`src/rtl/countdown5_seq.sv`:
```
// countdown5_seq: iteration counter / controller for the multi-cycle datapath.
// Loads the upstream operand on start, steps it toward the terminal value
// (0 counting down, all-ones counting up), then pulses done together with
// reg_en so the upstream operand register captures its next value.
module countdown5_seq #(
    parameter int unsigned WIDTH = 32'd5,
    parameter bit          UP    = 1'b0
) (
    input  logic             clk,
    input  logic             rst,
    input  logic             start,
    input  logic [WIDTH-1:0] a,
    input  logic             step,
    input  logic             clr,
    output logic [WIDTH-1:0] cnt,
    output logic             busy,
    output logic             done,
    output logic             zero,
    output logic             reg_en
);

    // Terminal value and the value one count before it in the count direction.
    localparam logic [WIDTH-1:0] TERM     = UP ? {WIDTH{1'b1}} : {WIDTH{1'b0}};
    localparam logic [WIDTH-1:0] PRE_TERM = UP ? {{(WIDTH-1){1'b1}}, 1'b0}
                                               : {{(WIDTH-1){1'b0}}, 1'b1};

    typedef enum logic [1:0] {
        IDLE = 2'd0,
        RUN  = 2'd1,
        DONE = 2'd2
    } state_t;

    state_t           state_r;
    state_t           state_next_s;
    logic [WIDTH-1:0] cnt_r;
    logic [WIDTH-1:0] cnt_next_s;
    logic             busy_r;
    logic             done_r;
    logic             reg_en_r;

    // One count toward the terminal value; modulo 2^WIDTH by construction.
    function automatic logic [WIDTH-1:0] count_step(input logic [WIDTH-1:0] value);
        logic [WIDTH-1:0] one;
        one = {{(WIDTH-1){1'b0}}, 1'b1};
        if (UP) begin
            count_step = value + one;
        end else begin
            count_step = value - one;
        end
    endfunction

    // Next-state and next-count decode; clr always wins over start/step.
    always_comb begin
        state_next_s = state_r;
        cnt_next_s   = cnt_r;
        case (state_r)
            IDLE: begin
                if (clr) begin
                    state_next_s = IDLE;
                    cnt_next_s   = {WIDTH{1'b0}};
                end else if (start) begin
                    cnt_next_s = a;
                    if (a == TERM) begin
                        state_next_s = DONE;
                    end else begin
                        state_next_s = RUN;
                    end
                end else begin
                    state_next_s = IDLE;
                    cnt_next_s   = cnt_r;
                end
            end
            RUN: begin
                if (clr) begin
                    state_next_s = IDLE;
                    cnt_next_s   = {WIDTH{1'b0}};
                end else if (step) begin
                    cnt_next_s = count_step(cnt_r);
                    if (cnt_r == PRE_TERM) begin
                        state_next_s = DONE;
                    end else begin
                        state_next_s = RUN;
                    end
                end else begin
                    state_next_s = RUN;
                    cnt_next_s   = cnt_r;
                end
            end
            DONE: begin
                // The done cycle itself is already committed in the output
                // registers; clr only affects where we land afterwards.
                state_next_s = IDLE;
                if (clr) begin
                    cnt_next_s = {WIDTH{1'b0}};
                end else begin
                    cnt_next_s = cnt_r;
                end
            end
            default: begin
                state_next_s = IDLE;
                cnt_next_s   = {WIDTH{1'b0}};
            end
        endcase
    end

    // State, count and registered status outputs; async reset clears all at once.
    always_ff @(posedge clk or negedge rst) begin
        if (!rst) begin
            state_r  <= IDLE;
            cnt_r    <= {WIDTH{1'b0}};
            busy_r   <= 1'b0;
            done_r   <= 1'b0;
            reg_en_r <= 1'b0;
        end else begin
            state_r  <= state_next_s;
            cnt_r    <= cnt_next_s;
            busy_r   <= (state_next_s != IDLE);
            done_r   <= (state_next_s == DONE);
            reg_en_r <= (state_next_s == DONE);
        end
    end

    assign cnt    = cnt_r;
    assign busy   = busy_r;
    assign done   = done_r;
    assign reg_en = reg_en_r;
    assign zero   = (cnt_r == TERM);

endmodule

```
`config.mk`:
```
export PLATFORM = asap7
export DESIGN_NAME = countdown5_seq
export DESIGN_NICKNAME = d
export VERILOG_FILES = /design/src/rtl/countdown5_seq.sv
export SDC_FILE = /design/constraint.sdc
export NUM_CORES = 1
export LEC_CHECK = 0
export ABC_AREA = 1
export BUFFER_PORTS_ARGS = -buffer_cell BUFx2_ASAP7_75t_R
export CORE_UTILIZATION = 25
export CORNER = TC
export CTS_BUF_LIST = BUFx16f_ASAP7_75t_R
export CTS_CLUSTER_DIAMETER = 8
export DETAILED_ROUTE_END_ITERATION = 6
export SYNTH_ARGS = -nofsm -noshare
export SYNTH_HDL_FRONTEND = slang
export SYNTH_SLANG_ARGS = --single-unit
```
`constraint.sdc`:
```
# times in ps, capacitances in fF
create_clock -name clk -period 300 [get_ports clk]
set_clock_uncertainty 10 [all_clocks]
set_input_delay 15 -clock clk [delete_from_list [all_inputs] [get_ports clk]]
set_output_delay 15 -clock clk [all_outputs]
set_load 5 [all_outputs]
```
Yosys cells after proc, flatten, opt, wreduce, memory -nomap -nowiden

Cells that the tools add are included.

Add/subtract/negate cells: 1
Eq/ne operators: 7
Multiplexer cells: 13
Reductions and logical operators: 5

Operator list:

| kind                | number |
|---|---|
| $mux 5              | 5 |
| $pmux 5 s3          | 1 |
| $mux 2              | 6 |
| $logic_not 5->1     | 2 |
| $ne 3x3->1 const B  | 2 |
| $eq 5x1->1 const B  | 1 |
| $sub 5x1->5 const B | 1 |
| $eq 2x2->1 const B  | 2 |
| $pmux 2 s2          | 1 |
| $reduce_and 3->1    | 1 |
| $eq 2x1->1 const B  | 1 |
| $logic_not 2->1     | 1 |
| $ne 2x2->1 const B  | 1 |
| $reduce_bool 2->1   | 1 |

Output and inout port bits: 9
Register bits after elaboration: 9
Word-level logic and storage cells: 30
Input port bits: 10

Logic depth before layout (Yosys ltp)

Gate-level depths: netlist of run 1.

Word-level depth: 6
Depth in mapped cells: 7
Depth with buffers taken out: 7

Least setup slack after synthesis of run 1

OpenSTA, ideal clock, no wires.

Path type: reg-to-reg
Start point: register cnt_r[0], in the netlist cnt[0]
End point: register cnt_r[4], in the netlist cnt[4]
Path buffers: 0
Arrival: 191.6 ps
Clock period less this slack: 225.3 ps
Stages on the path, launching flop included: 6
Data required time: 266.3 ps
Setup slack: 74.7 ps
Setup time: 23.7 ps
Cell sequence: DFFASRHQNx1 > NAND2x2 > NOR2x2 > XOR2x2 > AOI21x1 > OAI21x1

Cells in the longest elaborated chain, start to end: 4

Ends and longest elaborated chain:

| what                   | RTL line | text |
|---|---|---|
| from (decl)            | 35       | `logic [WIDTH-1:0] cnt_r;` |
| from (signal assigned) | 110      | `cnt_r <= {WIDTH{1'b0}};` |
| from (signal assigned) | 116      | `cnt_r <= cnt_next_s;` |
| $sub 5x1->5            | 48       | `count_step = value - one;` |
| $mux 5                 | 77       | `end else if (step) begin` |
| $mux 5                 | 74       | `if (clr) begin` |
| $pmux 5 s3             | 56       | `case (state_r)` |

Every way passes these cells. The select of a mux whose other input is x is not followed.
A chain may end at the register's enable or synchronous reset.

Final worst setup path of run 1

Start point: register cnt_r[0], in the netlist cnt[0]
End point: output zero

Cells in the longest elaborated chain, start to end: 1

Ends and longest elaborated chain:

| what            | RTL line | text |
|---|---|---|
| $logic_not 5->1 | 127      | `assign zero = (cnt_r == TERM);` |
| to (decl)       | 18       | `output logic zero,` |

Every way passes these cells.

==> run summary, run 1 <==
Critical R2R Launch - cnt[0]
Residual antenna-violating net count after detailed routing - 0
End of the worst register-to-register path - cnt[4]
Post-DP HPWL - 158.3 µm
Psw - 53.63 µW
Cell type with the highest aggregate area in the netlist - DFFASRHQNx1_ASAP7_75t_R
Crit path required time - 275 ps
P_leak - 10.07 nW
Worst Max-Slew Pin Slew - 85.48 ps
Setup slack of the most critical reg-to-reg path - 64 ps
Average cell area after synthesis - 0.1356 µm²
Boundary Pins - 19
Final Core Density - 37.61%
Remaining global-route overflow - 0
Maxcap violations - 0
Count of inserted antenna diode cells - 0
Hold Crit Class - in2async
Number of input and output port buffers inserted - 18
Level count of the clock H-tree - 1
Wire length of the first global-routing pass - 308 µm
Power share of the sequential group - 18.0%
Synth-to-Final Area Change - 43.62%
Final Max Tran Viols - 0
Die outline height - 8.161 µm
Post-CTS Repair Setup Buffers - 0
Worst setup path class - reg2out
DR vias - 672
Post-layout net count - 114
Mapped Cells - 70
Number of filler instances in the final layout - 202
Final period demand of the worst path - 251.0 ps
Via count of the first global-routing pass - 701
Core Footprint - 36.25 µm²
Relative slew margins - 73.29%
Clock sink count - 8
Die width - 8.161 µm
Fraction of power spent switching nets - 31.86%
Category of the worst setup path launch point - flop
Critical path capture point - zero
Cells on worst reg2reg path - 5
Overall track demand over capacity in global routing - 3.783%
Outcome - complete, no violations
Combinational share of power - 31.1%
Seq/Total Area, Yosys - 31.95%
Synth top area cells - DFFASRHQNx1_ASAP7_75t_R 32%, NOR2x2_ASAP7_75t_R 9.2%, NAND2x2_ASAP7_75t_R 7.7%
RSZ-0062 raised after global routing - no
Yosys top cell area share - 31.95%
Final count of hold timing violations - 0
Total length of routed wires - 185 µm
Largest vdd supply drop - 0.002980 V
Count of distinct cell types in the synthesized netlist - 22
Std-Cell Rows - 22
TritonCTS Buffers - 3
Start point of the critical path - cnt[0]
Floorplan die area - 66.60 µm²
Mapped cell area - 9.492 µm²
Achievable frequency - 3.984 GHz
Fraction of the cycle the final worst path needs - 83.67%
Setup total negative slack - 0 ps
Clock-pin slew of the registers on the worst-case setup and hold paths - 7 ps
Final setup violating endpoints - 0
Synthesized flop and latch total - 8
P_int - 114.7 µW
Clock tree from TritonCTS - built
Proportion of layout cells with a drive suffix above 1 - 47.06%
Average wire per cell in the routed design - 1.267 µm
Most frequent standard cell in the layout excluding fill and tap cells - BUFx2_ASAP7_75t_R
Effective utilization at floorplan - 26.19%
DRC marker count from the first detailed-route iteration - 10
Clock latency on the worst-skew pair - 34 ps
Root buf cell - BUFx16f_ASAP7_75t_R
Total power per unit cell area - 12350 nW/µm²
Gpl congestion - 0.4854
Commonest non-fill, non-tap cells in the layout - 24 x BUFx2_ASAP7_75t_R, 8 x NAND2x1_ASAP7_75t_R, 8 x DFFASRHQNx1_ASAP7_75t_R, 8 x TIEHIx1_ASAP7_75t_R
Clock network fraction of total power - 50.9%
Via density per instance - 4.603
Pin count of the biggest net entering global routing - 9
First-pass iteration count of the detailed router - 2
Nature of the critical path endpoint - output pin
Maximum buffer depth of the clock tree - 2
Count of warnings emitted by yosys - 1
CP Data Arrival Time - 226 ps
DRC violation count after routing - 0
Maximum fanout count along the critical path - 4
==> cells by family (layout without fill, tap and decap cells) <==
logic type / after synthesis / after routing / synth area share (%)
DFF: 8 / 8 / 31.95
buffers and inverters: 13 / 38 / 8.602
AOI/OAI and AO/OA: 16 / 16 / 19.66
other: 1 / 8 / 0.4608
and+or+nand+nor: 30 / 30 / 35.94
xor gates and xnor gates: 2 / 2 / 3.379
==> through the flow <==
stage	total power [mW]	cells	instance area, µm²	hold slack, ps	setup slack, ps
floorplan	0.07120	77	9.798	-16.16	74.68
global placement	0.08179	137	12.23	5.974	61.74
detailed placement	0.08207	137	12.23	6.495	61.05
CTS	0.1700	146	13.63	1.610	47.95
global route	0.1738	146	13.63	3.653	41.88
finish	0.1683	146	13.63	1.894	49.00
==> registers in the layout (all words and copies together), names as in the netlist <==
register and count:
cnt 5, busy 1, reg_en 1, state_r 1
==> layer usage <==
layer | global-route usage [%] | vias to the layer above | wire (µm) | part of all wire [%]
M1 | - | 275 | - | -
M2 | 7.889 | 349 | 74 | 40
M3 | 6.859 | 38 | 84 | 45
M4 | 2.786 | 10 | 20 | 11
M5 | 1.170 | 0 | 6 | 3.2
M6 | 0 | 0 | 0 | 0
M7 | 0 | - | 0 | 0
==> worst min-delay path by stage <==
stage,cells after the start,from,endpoint,slack (ps)
after detailed placement,1,rst,reg_en,6
after CTS,3,rst,reg_en,2
after global placement,1,rst,busy,6
after global routing,3,rst,cnt[4],4
final,3,rst,cnt[4],2
after floorplan,0,rst,busy,-16
==> cell usage after synthesis <==
| cell type | count |
|---|---|
| BUFx2_ASAP7_75t_R | 1 |
| DFFASRHQNx1_ASAP7_75t_R | 8 |
| INVx1_ASAP7_75t_R | 6 |
| AOI22x1_ASAP7_75t_R | 2 |
| AND3x2_ASAP7_75t_R | 1 |
| INVx2_ASAP7_75t_R | 1 |
| INVx3_ASAP7_75t_R | 3 |
| AND3x1_ASAP7_75t_R | 3 |
| NOR2x1_ASAP7_75t_R | 4 |
| AND2x2_ASAP7_75t_R | 1 |
| OAI21x1_ASAP7_75t_R | 6 |
| AOI21x1_ASAP7_75t_R | 6 |
| NOR2x2_ASAP7_75t_R | 6 |
| NOR3x1_ASAP7_75t_R | 1 |
| NAND2x1_ASAP7_75t_R | 8 |
| TIEHIx1_ASAP7_75t_R | 1 |
| INVx6_ASAP7_75t_R | 1 |
| XOR2x2_ASAP7_75t_R | 2 |
| AND2x4_ASAP7_75t_R | 1 |
| NAND2x2_ASAP7_75t_R | 5 |
| BUFx3_ASAP7_75t_R | 1 |
| AO21x1_ASAP7_75t_R | 2 |
==> layout make-up <==
type,count,area [µm²],area share (%)
Clock buffer,3,0.9623,7.059
Inverter,11,0.6561,4.813
Multi-Input combinational cell,48,5.599,41.07
Sequential cell,8,3.033,22.25
Tap cell,44,1.283,9.412
Tie cell,8,0.3499,2.567
Timing Repair Buffer,24,1.750,12.83
==> worst max-delay path, stage by stage, from the launching register on <==
cell and delay [ps]:
DFFASRHQNx1_ASAP7_75t_R 90, NAND2x2_ASAP7_75t_R 34, NOR2x2_ASAP7_75t_R 18, AND2x2_ASAP7_75t_R 22, BUFx2_ASAP7_75t_R 26
==> power groups by stage <==
| stage | registers [mW] | clock network [mW] | logic, mW |
|---|---|---|---|
| 2_1_floorplan | 0.0302 | 0 | 0.0410 |
| 3_3_place_gp | 0.0304 | 0 | 0.0514 |
| 3_5_place_dp | 0.0306 | 0 | 0.0514 |
| 4_1_cts | 0.0303 | 0.0867 | 0.0529 |
| 5_1_grt | 0.0306 | 0.0883 | 0.0549 |
| 6_report | 0.0303 | 0.0857 | 0.0524 |
==> what timing repair did <==
action                    in CTS  in global routing
hold buffers                   6                  0
hold endpoints to repair      14                  0
resized for setup              0                  0
Power figures use the tool's default switching activity.
==> inputs of run 2 (changes only) <==
Clock period 300 ps to 210 ps, I/O delays scaled along.
==> run 2 against run 1 <==
Against the previous run: the run now ends with negative setup slack unresolved; hold slack worse by 0.59 ps; highest routed layer unchanged; global-route usage rose by 0.43 points; critical path depth grew 4; via count up 17%; sequential share of layout area down 3.4 points; die area unchanged; first-iteration DRC count is 100% lower; combinational power increased by 97%.
==> run summary, run 2 (same netlist as run 1, synthesis figures left out) <==
Outcome - complete, but fails checks
Violations in the final reports - negative setup slack
Maxcap violations - 0 (unchanged)
Clock-pin slew of the registers on the worst-case setup and hold paths - 7 ps (about the same)
Setup total negative slack - -15.01 ps (-15.01 ps)
Number of input and output port buffers inserted - 18 (unchanged)
Fraction of the cycle the final worst path needs - 102.4%
Post-layout net count - 133 (+17%)
First-pass iteration count of the detailed router - 1 (-1)
Largest vdd supply drop - 0.004937 V (+66%)
Total buffers and inverters traversed by the critical path - 2 (+1)
Wire length of the first global-routing pass - 350 µm (+14%)
Post-route cell area - 16.05 µm² (+18%)
Boundary Pins - 19 (unchanged)
Post-Layout Cell Count - 165 (+13%)
DR vias - 788 (+17%)
Die outline height - 8.161 µm (unchanged)
Maximum buffer depth of the clock tree - 2 (unchanged)
Post-DP HPWL - 166.5 µm (+5.2%)
Worst setup path class - reg2reg
Commonest non-fill, non-tap cells in the layout - 21 x BUFx2_ASAP7_75t_R, 17 x BUFx3_ASAP7_75t_R, 10 x NAND2x2_ASAP7_75t_R
Crit path required time - 213 ps (-62 ps)
Category of the worst setup path launch point - flop
Level count of the clock H-tree - 1 (unchanged)
Relative slew margins - 80.70% (+7.4 points)
DRC violation count after routing - 0 (unchanged)
Std-Cell Rows - 22 (unchanged)
Cell count after placement - 151 (+10%)
Length of routed wiring on M2 - 79 µm (+6.8%)
Post-layout total power - 266.3 µW (+58%)
Most frequent standard cell in the layout excluding fill and tap cells - BUFx2_ASAP7_75t_R
Final setup violating endpoints - 5 (+5)
Hold Crit Class - in2reg
Flip-flop count of the largest register after layout - 5 (unchanged)
Root buf cell - BUFx16f_ASAP7_75t_R
Clock tree from TritonCTS - built
Final count of hold timing violations - 0 (unchanged)
Clock sink count - 8 (unchanged)
Pin count of the biggest net entering global routing - 9 (unchanged)
Crit-path leading delay family - flip-flops
M3 wire len - 92 µm (+9.5%)
Via density per instance - 4.776 (+3.8%)
Cell at the slowest stage of the critical path - DFFASRHQNx1_ASAP7_75t_R
CP Cell Sequence - BUFx6f, INVx6, NAND2x2, NOR2x2, NAND2x2, NOR2x2, NOR2x2, AOI21x1
RSZ-0062 raised after global routing - yes
Delay of the slowest cell on the worst path - 69 ps (-21 ps)
Synth-to-Final Area Change - 69.12%
Via count of the first global-routing pass - 814 (+16%)
Final Max Tran Viols - 0 (unchanged)
P_leak - 14.10 nW (+40%)
Effective utilization at floorplan - 26.19% (unchanged)
CP Data Arrival Time - 218 ps (-8 ps)
Worst hold slack - 1.301 ps (-0.5934 ps)
Final WS setup - -5.058 ps (-54.05 ps)
Instance area after placement - 13.79 µm² (+13%)
Remaining global-route overflow - 0 (unchanged)
Total power per unit cell area - 16590 nW/µm² (+34%)
Cell mode on critical path - NOR2x2_ASAP7_75t_R
M4 wire length - 17 µm (-15%)
Average wire per cell in the routed design - 1.188 µm (-6.3%)
TritonCTS Buffers - 3 (unchanged)
Gpl congestion - 0.4859 (+0.10%)
DRC marker count from the first detailed-route iteration - 0 (-10)
Maximum fanout count along the critical path - 3 (-1)
Residual antenna-violating net count after detailed routing - 0 (unchanged)
Count of inserted antenna diode cells - 0 (unchanged)
Total length of routed wires - 196 µm (+5.9%)
Proportion of layout cells with a drive suffix above 1 - 59.50% (+12 points)
Worst Max-Slew Pin Slew - 61.76 ps (-23.72 ps)
Clock latency on the worst-skew pair - 34 ps (about the same)
Achievable frequency - 4.650 GHz
Nature of the critical path endpoint - flop
Floorplan die area - 66.60 µm² (unchanged)
Die width - 8.161 µm (unchanged)
Overall track demand over capacity in global routing - 4.217% (+0.43 points)
Core Footprint - 36.25 µm² (unchanged)
Final period demand of the worst path - 215.1 ps
## run 2: cell count changes in the layout (fill, tap and decap cells not counted)
cell / delta
BUFx3_ASAP7_75t_R: +17
BUFx4f_ASAP7_75t_R: +1
AND2x2_ASAP7_75t_R: -1
AND3x4_ASAP7_75t_R: +1
BUFx6f_ASAP7_75t_R: +4
NAND2x1_ASAP7_75t_R: -5
AND2x4_ASAP7_75t_R: +1
NAND2x2_ASAP7_75t_R: +5
BUFx2_ASAP7_75t_R: -3
AND3x2_ASAP7_75t_R: -1
## run 2: worst paths after layout
| path | start | to | slack [ps] | cells after the start |
|---|---|---|---|---|
| min reg2reg | cnt[4] | cnt[4] | 76 | 3 |
| max reg2reg | cnt[0] | busy | -5 | 8 |
| max | cnt[0] | busy | -5 | 8 |
| max in group asynchronous | rst | reg_en | 165 | 4 |
| min in group asynchronous | rst | busy | 12 | 4 |
| min | clr | reg_en | 1 | 3 |
## run 2: cell type report
class                      instances  area, µm²
sequential                         8      3.033
clock buffer                       3     0.9623
fill                             194      20.19
tap                               44      1.283
inverter                          11     0.6561
tie                                8     0.3499
timing repair buffer              43      3.718
multi-input combinational         48      6.051
## run 2: what timing repair did
item                       CTS  global route
hold endpoints to repair    14             0
setup buffers                3             1
setup endpoints to repair   12            12
gates resized for setup      5             8
pin swaps                    3             5
hold buffers                 7             0
## run 2: worst min-delay path, delay by kind of cell
family | cells | cell delay [ps]
buffers and inverters | 2 | 36
AND/OR/NAND/NOR | 1 | 10
## run 2: metrics by stage
| step | util [%] | worst slack (ps) |
|---|---|---|
| floorplan | - | -15.31 |
| global placement | 38.05 | -8.655 |
| detailed placement | 38.05 | -9.978 |
| CTS | 43.20 | -6.087 |
| global route | 44.29 | -12.04 |
| finish | 44.29 | -5.058 |
## run 2: metal layers
metal	track usage [%]	vias up	part of all wire (%)
M7	0	-	0
M6	0	0	0
M5	1.494	0	3.1
M4	2.477	11	8.7
M3	8.249	34	47
M2	8.495	429	40
M1	-	314	-
## run 2: where the power goes
part | internal, mW | switching, mW | leakage [nW] | total, mW
combinational | 0.0485 | 0.0549 | 11.3 | 0.103
clock | 0.0983 | 0.0237 | 1.53 | 0.122
sequential | 0.0363 | 0.00456 | 1.23 | 0.0409
==> inputs of run 3 (changes only) <==
Settings changed: CORE_MARGIN set to 1.5.
Clock period 210 ps to 233 ps, I/O delays scaled along.
==> run 3 against run 2 <==
Against the previous run: the run now ends clean; cell count decreased by 7.9%; register-to-register slack gained 18 ps; core utilization decreased by 5.3 points; global-route usage decreased by 1.1 points; critical endpoint unchanged.
==> run summary, run 3 (same netlist as run 1, synthesis figures left out) <==
Outcome - complete, no violations
Root buf cell - BUFx16f_ASAP7_75t_R
Achievable frequency - 4.544 GHz (-2.3%)
Maxcap violations - 0 (unchanged)
Overall track demand over capacity in global routing - 3.089% (-1.1 points)
DRC violation count after routing - 0 (unchanged)
Number of cells on the worst hold path - 3 (unchanged)
Floorplan die area - 83.92 µm² (+26%)
Hold Crit Class - in2reg
DRC marker count from the first detailed-route iteration - 0 (unchanged)
Hold_sp - clr
Most frequent standard cell in the layout excluding fill and tap cells - BUFx2_ASAP7_75t_R
Gpl congestion - 0.4793 (-1.4%)
First-pass iteration count of the detailed router - 1 (unchanged)
Start point of the critical path - cnt[0]
Total power per unit cell area - 15610 nW/µm² (-5.9%)
Final Max Tran Viols - 0 (unchanged)
Post-DP HPWL - 165.9 µm (-0.36%)
Clock sink count - 8 (unchanged)
Final count of hold timing violations - 0 (unchanged)
Die outline height - 9.161 µm (+12%)
Commonest non-fill, non-tap cells in the layout - 25 x BUFx2_ASAP7_75t_R, 8 x NAND2x1_ASAP7_75t_R, 8 x DFFASRHQNx1_ASAP7_75t_R, 8 x TIEHIx1_ASAP7_75t_R
Effective utilization at floorplan - 26.19% (unchanged)
M4 wire length - 19 µm (+12%)
RSZ-0062 raised after global routing - no
M3 wire len - 91 µm (-1.1%)
Proportion of layout cells with a drive suffix above 1 - 50.00% (-9.5 points)
Remaining global-route overflow - 0 (unchanged)
Worst Setup Slack post-DPL - 8.994 ps (+18.97 ps)
Number of filler instances in the final layout - 180 (-7.2%)
Post-layout net count - 120 (-9.8%)
Number of input and output port buffers inserted - 18 (unchanged)
Die width - 9.161 µm (+12%)
Clock latency on the worst-skew pair - 34 ps (about the same)
Nature of the critical path endpoint - flop
Relative slew margins - 80.74% (about the same)
Max Used Layer - M5
Residual antenna-violating net count after detailed routing - 0 (unchanged)
Pin count of the biggest net entering global routing - 9 (unchanged)
Level count of the clock H-tree - 1 (unchanged)
Worst Max-Slew Pin Slew - 61.64 ps (-0.1155 ps)
Boundary Pins - 19 (unchanged)
Clock-pin slew of the registers on the worst-case setup and hold paths - 7 ps (about the same)
Largest vdd supply drop - 0.006374 V (+29%)
Final WS setup - 12.91 ps (+17.97 ps)
Via count of the first global-routing pass - 742 (-8.8%)
P_leak - 10.91 nW (-23%)
CP Data Arrival Time - 224 ps (+5 ps)
Maximum buffer depth of the clock tree - 2 (unchanged)
Maximum fanout count along the critical path - 3 (unchanged)
Cells on worst reg2reg path - 8 (unchanged)
Average wire per cell in the routed design - 1.309 µm (+10%)
Final period demand of the worst path - 220.1 ps (+5.028 ps)
Length of routed wiring on M2 - 81 µm (+2.5%)
Crit path required time - 237 ps (+23 ps)
Std-Cell Rows - 22 (unchanged)
Clock tree from TritonCTS - built
Fraction of the cycle the final worst path needs - 94.46% (-8.0 points)
Flip-flop count of the largest register after layout - 5 (unchanged)
Wire length of the first global-routing pass - 336 µm (-4.0%)
Via density per instance - 4.770 (-0.13%)
Final setup violating endpoints - 0 (-5)
Category of the worst setup path launch point - flop
DR vias - 725 (-8.0%)
Total length of routed wires - 199 µm (+1.5%)
Setup total negative slack - 0 ps (+15.01 ps)
Critical R2R Launch - cnt[0]
Worst setup path class - reg2reg
Core Footprint - 36.25 µm² (unchanged)
Post-CTS Repair Setup Buffers - 0 (-3)
Setup slack of the most critical reg-to-reg path - 13 ps (+18 ps)
Synth-to-Final Area Change - 48.99%
Count of inserted antenna diode cells - 0 (unchanged)
TritonCTS Buffers - 3 (unchanged)
==> run 3: cell types whose count changed in the layout (fill, tap and decap cells not counted) <==
cell / delta
BUFx3_ASAP7_75t_R: -12
NAND2x1_ASAP7_75t_R: +5
NAND2x2_ASAP7_75t_R: -5
BUFx2_ASAP7_75t_R: +4
BUFx6f_ASAP7_75t_R: -4
AND2x2_ASAP7_75t_R: +1
AND2x4_ASAP7_75t_R: -1
AND3x2_ASAP7_75t_R: +1
AND3x4_ASAP7_75t_R: -1
BUFx4f_ASAP7_75t_R: -1
==> run 3: power breakdown <==
group	internal, mW	switching, mW
clock	0.0887	0.0220
combinational	0.0291	0.0444
sequential	0.0327	0.00383
==> run 3: cell type report <==
type / count / area, µm² / area share [%]
clock buffers: 3 / 0.9623 / 6.804
inverters: 11 / 0.6561 / 4.639
multi-input cells: 48 / 5.599 / 39.59
flip-flops and latches: 8 / 3.033 / 21.44
well taps: 44 / 1.283 / 9.072
tie cells: 8 / 0.3499 / 2.474
repair buffers: 30 / 2.260 / 15.98
==> run 3: repair_timing <==
action | CTS | global route
hold endpoints to repair | 14 | 0
hold buffers | 7 | 0
resized for setup | 0 | 0
==> run 3: worst paths after layout <==
path                          end
max                          busy
min                          busy
max reg2reg                  busy
min reg2reg                cnt[4]
max in group asynchronous  cnt[3]
min in group asynchronous    busy
==> run 3: critical path: stages (launching register included) <==
cell	delay (ps)
DFFASRHQNx1_ASAP7_75t_R	67
BUFx3_ASAP7_75t_R	34
INVx6_ASAP7_75t_R	11
NAND2x2_ASAP7_75t_R	11
NOR2x2_ASAP7_75t_R	12
NAND2x2_ASAP7_75t_R	12
NOR2x2_ASAP7_75t_R	13
NOR2x2_ASAP7_75t_R	14
AOI21x1_ASAP7_75t_R	14
==> run 3: metrics by stage <==
stage | instances | total power, mW | instance area, µm² | hold slack [ps] | util, %
after floorplan | 77 | 0.09168 | 9.798 | -19.51 | -
final | 152 | 0.2208 | 14.14 | 4.109 | 39.02
after detailed placement | 142 | 0.1089 | 12.67 | 3.954 | 34.96
after global routing | 152 | 0.2280 | 14.14 | 4.780 | 39.02
after global placement | 142 | 0.1085 | 12.67 | 2.741 | 34.96
after CTS | 152 | 0.2219 | 14.14 | 4.603 | 39.02
==> run 3: routing by layer <==
layer	vias up	global-route usage, %
M3	36	5.895
M2	393	6.465
M1	287	-
M4	9	1.855
M5	0	0.8383
M7	-	0
M6	0	0
